### src/rtl/apb_cmd_master.sv
// apb_cmd_master: queued word read/write commands issued as APB transfers.
// Define APB_PREADY_EN to add a pready input for slave wait states.
module apb_cmd_master #(
  parameter int FIFO_DEPTH = 2,
  parameter int ADDR_W     = 32,
  parameter int DATA_W     = 32
) (
  input  logic              pclk,
  input  logic              presetn,
  input  logic              req_valid,
  output logic              req_ready,
  input  logic              req_write,
  input  logic [ADDR_W-1:0] req_addr,
  input  logic [DATA_W-1:0] req_wdata,
  output logic              rsp_valid,
  output logic              rsp_write,
  output logic              rsp_err,
  output logic [DATA_W-1:0] rsp_rdata,
  output logic              psel,
  output logic              penable,
  output logic              pwrite,
  output logic [ADDR_W-1:0] paddr,
  output logic [DATA_W-1:0] pwdata,
`ifdef APB_PREADY_EN
  input  logic              pready,
`endif
  input  logic [DATA_W-1:0] prdata
);

  localparam int PW = $clog2(FIFO_DEPTH);
  localparam int CW = PW + 1;

  typedef struct packed {
    logic              wr;
    logic [ADDR_W-1:0] addr;
    logic [DATA_W-1:0] wdata;
  } cmd_t;

  typedef enum logic [1:0] {
    IDLE   = 2'd0,
    SETUP  = 2'd1,
    ACCESS = 2'd2
  } state_t;

  cmd_t          mem [FIFO_DEPTH];
  logic [PW-1:0] wr_ptr;
  logic [PW-1:0] rd_ptr;
  logic [CW-1:0] count;
  logic [CW-1:0] cnt_n;

  state_t state;
  state_t state_n;

  logic push;
  logic pop;
  logic done;
  logic ld;
  logic nxt_avail;
  cmd_t in_cmd;
  cmd_t head;
  cmd_t nxt_cmd;
  cmd_t ld_cmd;

  logic              psel_n;
  logic              pen_n;
  logic              rv_n;
  logic              re_n;
  logic              rw_n;
  logic [DATA_W-1:0] rd_n;

`ifdef APB_PREADY_EN
  assign done = pready;
`else
  assign done = 1'b1;
`endif

  assign push   = req_valid && req_ready;
  assign in_cmd = '{wr: req_write, addr: req_addr, wdata: req_wdata};
  assign head   = mem[rd_ptr];

  // Head after the in-flight pop; a same-edge push fills an otherwise empty queue.
  assign nxt_avail = (count > CW'(1)) || push;
  assign nxt_cmd   = (count > CW'(1)) ? mem[rd_ptr + PW'(1)] : in_cmd;

  // Occupancy update from push/pop.
  always_comb begin
    cnt_n = count;
    unique case (1'b1)
      push && !pop: cnt_n = count + CW'(1);
      pop && !push: cnt_n = count - CW'(1);
      default:      cnt_n = count;
    endcase
  end

  // Command storage; entries are only valid below count, so no reset.
  always_ff @(posedge pclk) begin
    if (push) begin
      mem[wr_ptr] <= in_cmd;
    end
  end

  // FIFO pointers, occupancy and registered ready.
  always_ff @(posedge pclk or negedge presetn) begin
    if (!presetn) begin
      wr_ptr    <= '0;
      rd_ptr    <= '0;
      count     <= '0;
      req_ready <= 1'b0;
    end else begin
      if (push) wr_ptr <= wr_ptr + PW'(1);
      if (pop)  rd_ptr <= rd_ptr + PW'(1);
      count     <= cnt_n;
      req_ready <= (cnt_n != CW'(FIFO_DEPTH));
    end
  end

  // FSM state register.
  always_ff @(posedge pclk or negedge presetn) begin
    if (!presetn) begin
      state <= IDLE;
    end else begin
      state <= state_n;
    end
  end

  // Next state, pop and next values of the registered outputs.
  always_comb begin
    state_n = state;
    pop     = 1'b0;
    ld      = 1'b0;
    ld_cmd  = head;
    psel_n  = 1'b0;
    pen_n   = 1'b0;
    rv_n    = 1'b0;
    re_n    = 1'b0;
    rw_n    = rsp_write;
    rd_n    = rsp_rdata;
    unique case (state)
      IDLE: begin
        if (count != '0) begin
          if (head.addr[1:0] != 2'b00) begin
            pop  = 1'b1;
            rv_n = 1'b1;
            re_n = 1'b1;
            rw_n = head.wr;
            rd_n = '0;
          end else begin
            state_n = SETUP;
            psel_n  = 1'b1;
            ld      = 1'b1;
          end
        end
      end
      SETUP: begin
        state_n = ACCESS;
        psel_n  = 1'b1;
        pen_n   = 1'b1;
      end
      ACCESS: begin
        if (!done) begin
          psel_n = 1'b1;
          pen_n  = 1'b1;
        end else begin
          pop  = 1'b1;
          rv_n = 1'b1;
          rw_n = pwrite;
          rd_n = pwrite ? '0 : prdata;
          if (nxt_avail && nxt_cmd.addr[1:0] == 2'b00) begin
            state_n = SETUP;
            psel_n  = 1'b1;
            ld      = 1'b1;
            ld_cmd  = nxt_cmd;
          end else begin
            state_n = IDLE;
          end
        end
      end
      default: state_n = IDLE;
    endcase
  end

  // Registered APB and response outputs; bus fields hold while idle.
  always_ff @(posedge pclk or negedge presetn) begin
    if (!presetn) begin
      psel      <= 1'b0;
      penable   <= 1'b0;
      pwrite    <= 1'b0;
      paddr     <= '0;
      pwdata    <= '0;
      rsp_valid <= 1'b0;
      rsp_err   <= 1'b0;
      rsp_write <= 1'b0;
      rsp_rdata <= '0;
    end else begin
      psel      <= psel_n;
      penable   <= pen_n;
      rsp_valid <= rv_n;
      rsp_err   <= re_n;
      rsp_write <= rw_n;
      rsp_rdata <= rd_n;
      if (ld) begin
        pwrite <= ld_cmd.wr;
        paddr  <= ld_cmd.addr;
        pwdata <= ld_cmd.wdata;
      end
    end
  end

endmodule

### config.mk
export PLATFORM = asap7
export DESIGN_NAME = apb_cmd_master
export DESIGN_NICKNAME = d
export VERILOG_FILES = /design/src/rtl/apb_cmd_master.sv
export SDC_FILE = /design/constraint.sdc
export NUM_CORES = 1
export LEC_CHECK = 0
export BUFFER_PORTS_ARGS = -buffer_cell BUFx2_ASAP7_75t_R
export CORE_ASPECT_RATIO = 0.8
export CORE_MARGIN = 1
export CORE_UTILIZATION = 44
export CORNER = BC
export DETAILED_ROUTE_END_ITERATION = 6
export HOLD_SLACK_MARGIN = 15.0
export PLACE_DENSITY_LB_ADDON = 0.08
export SLEW_MARGIN = 20
export SYNTH_ARGS = -nofsm -noshare
export SYNTH_HDL_FRONTEND = slang
export SYNTH_SLANG_ARGS = --single-unit
### constraint.sdc
# times in ps, capacitances in fF
create_clock -name pclk -period 379 [get_ports pclk]
set_input_delay 18.95 -clock pclk [delete_from_list [all_inputs] [get_ports pclk]]
set_output_delay 18.95 -clock pclk [all_outputs]
set_load 5 [all_outputs]
==> flow_summary.yaml, run 1 <==
route:
  wl_m3_mm: 2.04
  viasPerCell: 6.85
  first_iter_violations: 445
  drt-pass1-iter-count: 4
  wirelength_mm: 4.26
  post-route-drc-count: 0
  vias: 14200
  m2Wirelength_mm: 1.68
  final_antenna_net_count: 0
  wl_per_cell_um: 2.05
  wl_m4_um: 404
cts:
  clock_tree.buffer_depth: 3
  cts-root-buf: "BUFx8"
  clk_latency_ps: 63
  path_clk_slew_ps: 16
  cts_setup_buffers: 0
  cts-buffers-inserted: 14
  cts.sinks: 239
  htree_levels: 1
  ctsResizeCount: 0
  hold_buffers: 323
  cts_tree: "done"
grt:
  overflow: 0
  grt_max_degree: 107
  grt_pass1_vias: 12200
  grt_pass1_wl_mm: 6.23
  track_usage: 0.102
finish:
  regArea_um2: 79.2
  final_cells: 2079
  diodes: 0
  layout-area-overhead-vs-synth_pct: 34.2
  fin_util: 0.597
  drive_gt1_frac: 0.441
  fillers: 1988
  fin_nets: 2043
  multi_input_area_um2: 72.1
  finalInstanceArea_um2: 224
sta:
  period_needed_ps: 304
  rsz0062_at_grt: "false"
  worst_slack_ps: 74.9
  max_slew.worst_pin.slew_ps: 192
  hold_slack_ps: 18.0
  fin_crit_sh: 0.802
  max_slew_margin: 0.401
  setup_viol_count_final: 0
  hold_viol: 0
  finClkSkew_ps: 5.36
  slew_viol_final: 0
  fin_tns_setup_ps: 0
  max_freq_mhz: 3290
placed_design:
  dp_cells: 1589
  port_buffers: 202
  place.gp.congestion: 0.528
  place_area_um2: 184
  place_ws_ps: 90.1
  place_hpwl_mm: 2.35
setup_path:
  crit_arrival_ps: 351
  crit_path_start_kind: "flop"
  worst-setup-path-type: "flop to flop"
  worstPathMaxFanout: 35
  slowest_delay_ps: 74
  worst-path-buf-inv: 2
  endpoint_kind: "flop"
  required_ps: 426
  regToRegSetupSlack_ps: 75
  crit_chain: "BUFx3 -> AND3x1 -> AO21x2 -> OAI21x1 -> NAND2x1 -> AO32x1 -> BUFx2"
  crit_slowest_cell: "NAND2x1"
  path_delay_family: "simple AND/OR/NAND/NOR gates"
logic_synthesis:
  synth_area_leaders: "DFFASRHQNx1 25%, DFFHQNx1 23%, AO21x1 10%"
  mappedNetlistArea_um2: 167
  avgSynthCellArea_um2: 0.135
  ys_warn_count: 1
  synth-seq-cells: 239
  synth_area_leader_cell: "DFFASRHQNx1"
  yosysSeqAreaShare: 0.475
  ys_types: 30
  syn-instance-count: 1236
  synth_top_cell_area_share: 0.248
power:
  irDropWorstVdd_mv: 11.3
  power_mw: 6.08
  power_density_mw_per_mm2: 27200
  leakage_nw: 118
status:
  status: "complete, no violations"
flow_run:
  cap_violations: 0
min_path:
  hp-class: "input port to flop"
die:
  ioPinCount: 203
  rows: 64
  core_um2: 375
  die_h_um: 19.4
  die_w_um: 23.8
  start_util: 0.445
  dieArea_um2: 461
-- synthesized netlist by cell type --
cell type,instances
AOI21x1,1
BUFx3,12
OA22x2,1
NOR2x1,133
OR2x2,1
XNOR2x2,4
OA21x2,1
AND4x2,1
OR3x1,2
AND4x1,3
AO221x1,65
OA211x2,128
TIEHIx1,1
BUFx4f,1
DFFASRHQNx1,109
AND2x2,8
INVx1,175
AO21x1,194
BUFx2,89
AOI22x1,1
NAND2x1,129
AND3x1,4
AO32x1,33
AO21x2,1
OAI21x1,3
OA31x2,1
BUFx6f,1
INVx2,2
DFFHQNx1,130
OR4x1,2
-- area by class of cell --
type | count | area share
multi-input cells | 716 | 0.322
well taps | 128 | 0.0167
tie cells | 109 | 0.0213
repair buffers | 686 | 0.226
flip-flops and latches | 239 | 0.354
clock inverters | 2 | 0.000521
inverters | 177 | 0.0349
clock buffers | 22 | 0.0244
-- final timing paths --
check	start	endpoint	cells past startpoint
max	rd_ptr	rsp_rdata[7]	7
min	req_wdata[22]	mem[0][22]	6
max reg2reg	rd_ptr	rsp_rdata[7]	7
min reg2reg	rsp_write	rsp_write	1
max in group asynchronous	presetn	pwdata[21]	6
min in group asynchronous	presetn	pwdata[7]	6
-- registers in the layout, summed over array words and instances, names as in the netlist, 2 cells and up --
signal	flops
mem	130
paddr	32
pwdata	32
rsp_rdata	32
count	2
state	2
-- cells by family (layout without fill, tap and decap cells) --
logic type | after synthesis | count (layout) | synth area share
XOR/XNOR | 4 | 4 | 0.00385
AND/OR/NAND/NOR | 283 | 283 | 0.149
other | 1 | 109 | 0.000262
buffers and inverters | 280 | 887 | 0.0934
flip-flops | 239 | 239 | 0.475
AO/OA/AOI/OAI | 429 | 429 | 0.278
-- power by group --
group          total, mW  internal [mW]  switching, mW
Sequential          2.08           1.72          0.355
Clock              0.736          0.398          0.338
Combinational       3.27           1.58           1.69
-- layer usage --
layer  part of all wire  GRT usage  vias up
M5                0.034     0.0227        0
M4                0.095     0.0227      149
M6                    0          0        0
M3                 0.48      0.200      787
M2                 0.39      0.255     7793
M1                    -          -     5512
M7                    0          0        -
-- worst reg2reg max path, stage delays in order, from the launching register on --
cell         delay [ps]
DFFASRHQNx1          53
BUFx3                32
AND3x1               26
AO21x2               19
OAI21x1              12
NAND2x1              74
AO32x1               58
BUFx2                15
-- placed cells by master (no fill, tap or decap), types with 3 or more instances in the layout --
cell / Yosys / routed
NOR2x1: 133 / 133
BUFx12: 0 / 3
BUFx8: 0 / 3
AO21x1: 194 / 194
AND4x1: 3 / 3
AND2x2: 8 / 8
TIEHIx1: 1 / 109
AO32x1: 33 / 33
BUFx6f: 1 / 5
NAND2x1: 129 / 129
DFFASRHQNx1: 109 / 109
INVx1: 175 / 175
BUFx2: 89 / 670
OA211x2: 128 / 128
BUFx16f: 0 / 12
AO221x1: 65 / 65
BUFx3: 12 / 13
XNOR2x2: 4 / 4
DFFHQNx1: 130 / 130
OAI21x1: 3 / 3
(Power assumes the default switching activity.)
==> run 2, diff against run 1 <==
--- a/config.mk
+++ b/config.mk
@@ -5,6 +5,7 @@
 export SDC_FILE = /design/constraint.sdc
 export NUM_CORES = 1
 export LEC_CHECK = 0
+export ABC_AREA = 1
 export BUFFER_PORTS_ARGS = -buffer_cell BUFx2_ASAP7_75t_R
 export CORE_ASPECT_RATIO = 0.8
 export CORE_MARGIN = 1
==> constraint.sdc (replaced) <==
# times in ps, capacitances in fF
create_clock -name pclk -period 310 [get_ports pclk]
set_input_delay 15.5 -clock pclk [delete_from_list [all_inputs] [get_ports pclk]]
set_output_delay 15.5 -clock pclk [all_outputs]
set_load 5 [all_outputs]
==> flow_summary.yaml, run 2 <==
placed_design:
  place_hpwl_mm: 2.64
  place.gp.congestion: 0.547
  place_area_um2: 216
  dp_cells: 1876
  port_buffers: 202
  place_ws_ps: 65.2
cts:
  cts-buffers-inserted: 15
  clock_tree.buffer_depth: 3
  cts-root-buf: "BUFx8"
  cts_setup_buffers: 0
  cts.sinks: 239
  cts_tree: "done"
  path_clk_slew_ps: 14
  htree_levels: 1
  clk_latency_ps: 64
  ctsResizeCount: 0
finish:
  diodes: 0
  layout-area-overhead-vs-synth_pct: 32.6
  drive_gt1_frac: 0.431
  fin_util: 0.593
  largest_reg_flops: 130
  final_common_cell: "BUFx2"
  final_cells: 2430
  multi_input_area_um2: 101
  fin_nets: 2384
  finalInstanceArea_um2: 260
  fillers: 2302
  top_register: "mem"
  final_cell_mix: "735 x BUFx2, 267 x NOR2x1, 204 x NAND2x1, 180 x INVx1, 130 x DFFHQNx1"
  regArea_um2: 79.2
setup_path:
  worstPathMaxFanout: 34
  required_ps: 369
  crit_arrival_ps: 316
  worst-setup-path-type: "flop to flop"
  endpoint_kind: "flop"
  crit_path_start_kind: "flop"
sta:
  worst_slack_ps: 52.7
  max_slew_margin: 0.441
  fin_tns_setup_ps: 0
  period_needed_ps: 257
  max_freq_mhz: 3890
  max_slew.worst_pin.slew_ps: 179
  slew_viol_final: 0
  finClkSkew_ps: 6.15
  rsz0062_at_grt: "false"
  setup_viol_count_final: 0
  fin_crit_sh: 0.830
  hold_viol: 0
  hold_slack_ps: 16.1
grt:
  overflow: 0
  track_usage: 0.0970
  grt_pass1_vias: 13900
  grt_pass1_wl_mm: 6.88
  grt_max_degree: 95
power:
  power_switching_mw: 3.61
  power_mw: 8.33
  irDropWorstVdd_mv: 11.1
  sw_frac_of_total: 0.434
  p_int_mw: 4.72
  power_density_mw_per_mm2: 32000
  seqPwrFrac: 0.302
  p_comb_frac: 0.588
  leakage_nw: 140
  p_clk_frac: 0.110
logic_synthesis:
  syn-instance-count: 1503
  post-synth-top-count-cell: "NOR2x1"
  yosysSeqAreaShare: 0.404
  async_flop_share: 0.456
  avgSynthCellArea_um2: 0.131
  synth_top_cell_area_share: 0.211
  mappedNetlistArea_um2: 196
  ys_warn_count: 1
  synth_area_leader_cell: "DFFASRHQNx1"
  ys_types: 25
  yosys_most_used_dff: "DFFHQNx1"
  synth_area_leaders: "DFFASRHQNx1 21%, DFFHQNx1 19%, NOR2x1 12%"
  synth-seq-cells: 239
  synthTopCellsByCount: "267 x NOR2x1, 205 x NAND2x1, 181 x INVx1"
min_path:
  hp-class: "input port to flop"
route:
  drt-pass1-iter-count: 4
  first_iter_violations: 182
  m2Wirelength_mm: 1.79
  wirelength_mm: 4.46
  viasPerCell: 6.34
  final_antenna_net_count: 0
  wl_per_cell_um: 1.83
  vias: 15400
  post-route-drc-count: 0
  wl_m4_um: 324
  wl_m3_mm: 2.19
die:
  die_h_um: 20.9
  die_w_um: 25.6
  start_util: 0.447
  rows: 69
  core_um2: 439
  ioPinCount: 203
  dieArea_um2: 535
status:
  status: "complete, no violations"
flow_run:
  cap_violations: 0
==> run 2: cell count changes in the layout (fill, tap and decap cells not counted), moves of 10 or more <==
cell      previous run  this run
AO21x1             194        68
AND2x2               8        64
NAND2x1            129       204
AO221x1             65         0
AOI21x1              1        69
BUFx6f               5        15
AOI211x1             0        62
NAND3x1              0        63
OA211x2            128         0
NOR2x1             133       267
OA21x2               1       129
BUFx2              670       735
==> run 2: layout make-up <==
class | instances | share of cell area
clock buffers | 24 | 0.0215
clock inverters | 1 | 0.000280
inverters | 181 | 0.0305
multi-input cells | 975 | 0.388
flip-flops and latches | 239 | 0.305
well taps | 138 | 0.0155
tie cells | 109 | 0.0183
repair buffers | 763 | 0.222
==> run 2: what timing repair did <==
item	4_1_cts	5_1_grt
hold buffers	382	147
hold endpoints to repair	262	117
setup endpoints to repair	0	0
==> run 2: power groups by stage <==
| stage | Clock (mW) | Sequential, mW | Combinational [mW] |
|---|---|---|---|
| CTS | 0.930 | 2.52 | 4.82 |
| global route | 0.963 | 2.55 | 5.15 |
| floorplan | 0 | 2.49 | 3.95 |
| global placement | 0 | 2.55 | 4.49 |
| finish | 0.915 | 2.52 | 4.90 |
| detailed placement | 0 | 2.55 | 4.51 |
==> run 2: critical path, cell delays in order, from the launching register on <==
cell         delay, ps
DFFASRHQNx1         63
NAND2x1             29
OAI21x1             20
INVx1               14
OAI21x1             48
AO32x1              48
BUFx2               15
==> run 2: routing by layer <==
| metal | vias to the layer above | GRT usage | share of wire |
|---|---|---|---|
| M1 | 6240 | - | - |
| M2 | 8328 | 0.230 | 0.40 |
| M3 | 652 | 0.201 | 0.49 |
| M4 | 174 | 0.0223 | 0.073 |
| M5 | 4 | 0.0184 | 0.033 |
| M6 | 4 | 0 | 0 |
| M7 | - | 0 | 0.0011 |
==> run 2: kinds of logic after synthesis <==
| kind of cell | after synthesis | share of synthesized area |
|---|---|---|
| compound gates | 368 | 0.218 |
| xor+xnor | 3 | 0.00245 |
| buf+inv | 288 | 0.0824 |
| flops | 239 | 0.404 |
| other cells | 1 | 0.000223 |
| simple gates | 604 | 0.293 |
==> run 2: worst paths after layout <==
kind / to / cells after the start / slack (ps) / startpoint
max in group asynchronous: pwdata[14] / 7 / 232 / presetn
worst min-delay path: wr_ptr / 6 / 16 / req_valid
min in group asynchronous: rsp_write / 6 / 23 / presetn
worst max-delay path: rsp_rdata[22] / 6 / 53 / count[1]
worst min register to register: paddr[0] / 1 / 43 / paddr[0]
worst max register to register: rsp_rdata[22] / 6 / 53 / count[1]
==> run 3, diff against run 2 <==
--- a/config.mk
+++ b/config.mk
@@ -5,7 +5,7 @@
 export SDC_FILE = /design/constraint.sdc
 export NUM_CORES = 1
 export LEC_CHECK = 0
-export ABC_AREA = 1
+export ABC_AREA = 0
 export BUFFER_PORTS_ARGS = -buffer_cell BUFx2_ASAP7_75t_R
 export CORE_ASPECT_RATIO = 0.8
 export CORE_MARGIN = 1
==> constraint.sdc (replaced) <==
# times in ps, capacitances in fF
create_clock -name pclk -period 226 [get_ports pclk]
set_input_delay 11.3 -clock pclk [delete_from_list [all_inputs] [get_ports pclk]]
set_output_delay 11.3 -clock pclk [all_outputs]
set_load 5 [all_outputs]
==> flow_summary.yaml, run 3 (synthesis results as in run 1) <==
status:
  status: "complete, no violations"
setup_path:
  slowest_delay_ps: 58
  endpoint_kind: "flop"
  required_ps: 272
  path_delay_family: "flip-flops"
  crit_chain: "AND3x1 -> AO21x2 -> AND4x2 -> BUFx6f -> OA211x2 -> AO221x1"
  crit_slowest_cell: "DFFASRHQNx1"
  worst-setup-path-type: "flop to flop"
  worst-path-buf-inv: 1
  crit_path_start_kind: "flop"
  crit_arrival_ps: 267
  worstPathMaxFanout: 43
sta:
  fin_tns_setup_ps: 0
  max_slew.worst_pin.slew_ps: 132
  period_needed_ps: 221
  finClkSkew_ps: 6.20
  fin_crit_sh: 0.977
  hold_viol: 0
  slew_viol_final: 0
  setup_viol_count_final: 0
  max_freq_mhz: 4530
  max_slew_margin: 0.587
  hold_slack_ps: 16.5
  worst_slack_ps: 5.27
placed_design:
  place.gp.congestion: 0.527
  port_buffers: 202
  place_hpwl_mm: 2.39
  place_ws_ps: 13.9
min_path:
  hp-class: "input port to flop"
power:
  irDropWorstVdd_mv: 17.7
  leakage_nw: 123
  seqPwrFrac: 0.338
  power_density_mw_per_mm2: 43900
  p_comb_frac: 0.547
  p_clk_frac: 0.116
  sw_frac_of_total: 0.394
  p_int_mw: 6.19
  power_switching_mw: 4.02
  power_mw: 10.2
route:
  first_iter_violations: 419
  final_antenna_net_count: 0
  viasPerCell: 6.75
  drt-pass1-iter-count: 4
  wl_per_cell_um: 1.99
  vias: 14800
  post-route-drc-count: 0
  wirelength_mm: 4.36
finish:
  largest_reg_flops: 130
  final_cell_mix: "772 x BUFx2, 194 x AO21x1, 175 x INVx1, 133 x NOR2x1, 130 x DFFHQNx1"
  drive_gt1_frac: 0.472
  diodes: 0
  multi_input_area_um2: 72.1
  final_common_cell: "BUFx2"
  top_register: "mem"
  fin_util: 0.620
  layout-area-overhead-vs-synth_pct: 39.6
  regArea_um2: 79.2
  fin_nets: 2158
  fillers: 1937
grt:
  track_usage: 0.103
  grt_max_degree: 78
  grt_pass1_wl_mm: 6.30
  grt_pass1_vias: 12500
  overflow: 0
die:
  ioPinCount: 203
  dieArea_um2: 461
  start_util: 0.445
  die_h_um: 19.4
  core_um2: 375
  die_w_um: 23.8
  rows: 64
cts:
  path_clk_slew_ps: 14
  cts-root-buf: "BUFx8"
  clock_tree.buffer_depth: 3
  htree_levels: 1
  cts-buffers-inserted: 14
  clk_latency_ps: 63
  cts_tree: "done"
  cts.sinks: 239
flow_run:
  cap_violations: 0
[run 3: cell count changes in the layout (fill, tap and decap cells not counted), sizes merged, moves of 5 or more]
cell | before | now
NOR2 | 267 | 133
OA21 | 129 | 1
OA211 | 0 | 128
AO21 | 68 | 195
NAND2 | 206 | 129
AOI21 | 69 | 1
AO221 | 0 | 65
NAND3 | 63 | 0
AOI211 | 62 | 0
AND2 | 64 | 8
BUF | 787 | 823
OAI21 | 8 | 3
[run 3: final timing paths]
| path | start | to | slack, ps | cells after the start |
|---|---|---|---|---|
| min | req_addr[11] | mem[1][43] | 16 | 6 |
| min reg2reg | rsp_write | rsp_write | 39 | 1 |
| max reg2reg | rd_ptr | pwdata[5] | 5 | 6 |
| min in group asynchronous | presetn | paddr[16] | 17 | 6 |
| max in group asynchronous | presetn | rsp_rdata[29] | 177 | 6 |
| max | rd_ptr | pwdata[5] | 5 | 6 |
[run 3: layout make-up]
cell class	count	share of cell area
Inverter	177	0.0335
Timing Repair Buffer	801	0.257
Sequential cell	239	0.340
Tie cell	109	0.0205
Multi-Input combinational cell	716	0.310
Clock inverter	2	0.000439
Tap cell	128	0.0160
Clock buffer	22	0.0222
[run 3: worst reg2reg max path, delay by kind of cell (launching register included)]
family / cells / stage delay (ps)
AOI/OAI and AO/OA: 3 / 67
and+or+nand+nor: 2 / 55
buffers and inverters: 1 / 25
DFF: 1 / 58
[run 3: repair_timing]
item | in CTS | in global routing
hold endpoints to repair | 338 | 127
setup buffers | 0 | 0
gates resized for setup | 0 | 0
hold buffers | 326 | 241
[run 3: routing by layer]
metal	GRT usage	vias up	routed length, um
M7	0	-	0
M6	0	0	0
M4	0.0207	148	411
M3	0.205	929	2110
M5	0.0234	0	150
M1	-	5742	-
M2	0.253	7998	1690
[run 3: per-stage QoR]
stage	instances	cell area [um^2]
final	2194	233
after global routing	2194	233
after CTS	1953	215
after detailed placement	1603	186
after global placement	1603	186
after floorplan	1344	171
[run 3: power by group through the flow]
stage / combinational (mW) / clock [mW] / sequential [mW]
final: 5.58 / 1.18 / 3.45
after global routing: 5.83 / 1.24 / 3.49
after detailed placement: 5.05 / 0 / 3.49
after CTS: 5.38 / 1.20 / 3.45
after global placement: 5.02 / 0 / 3.49
after floorplan: 4.30 / 0 / 3.44
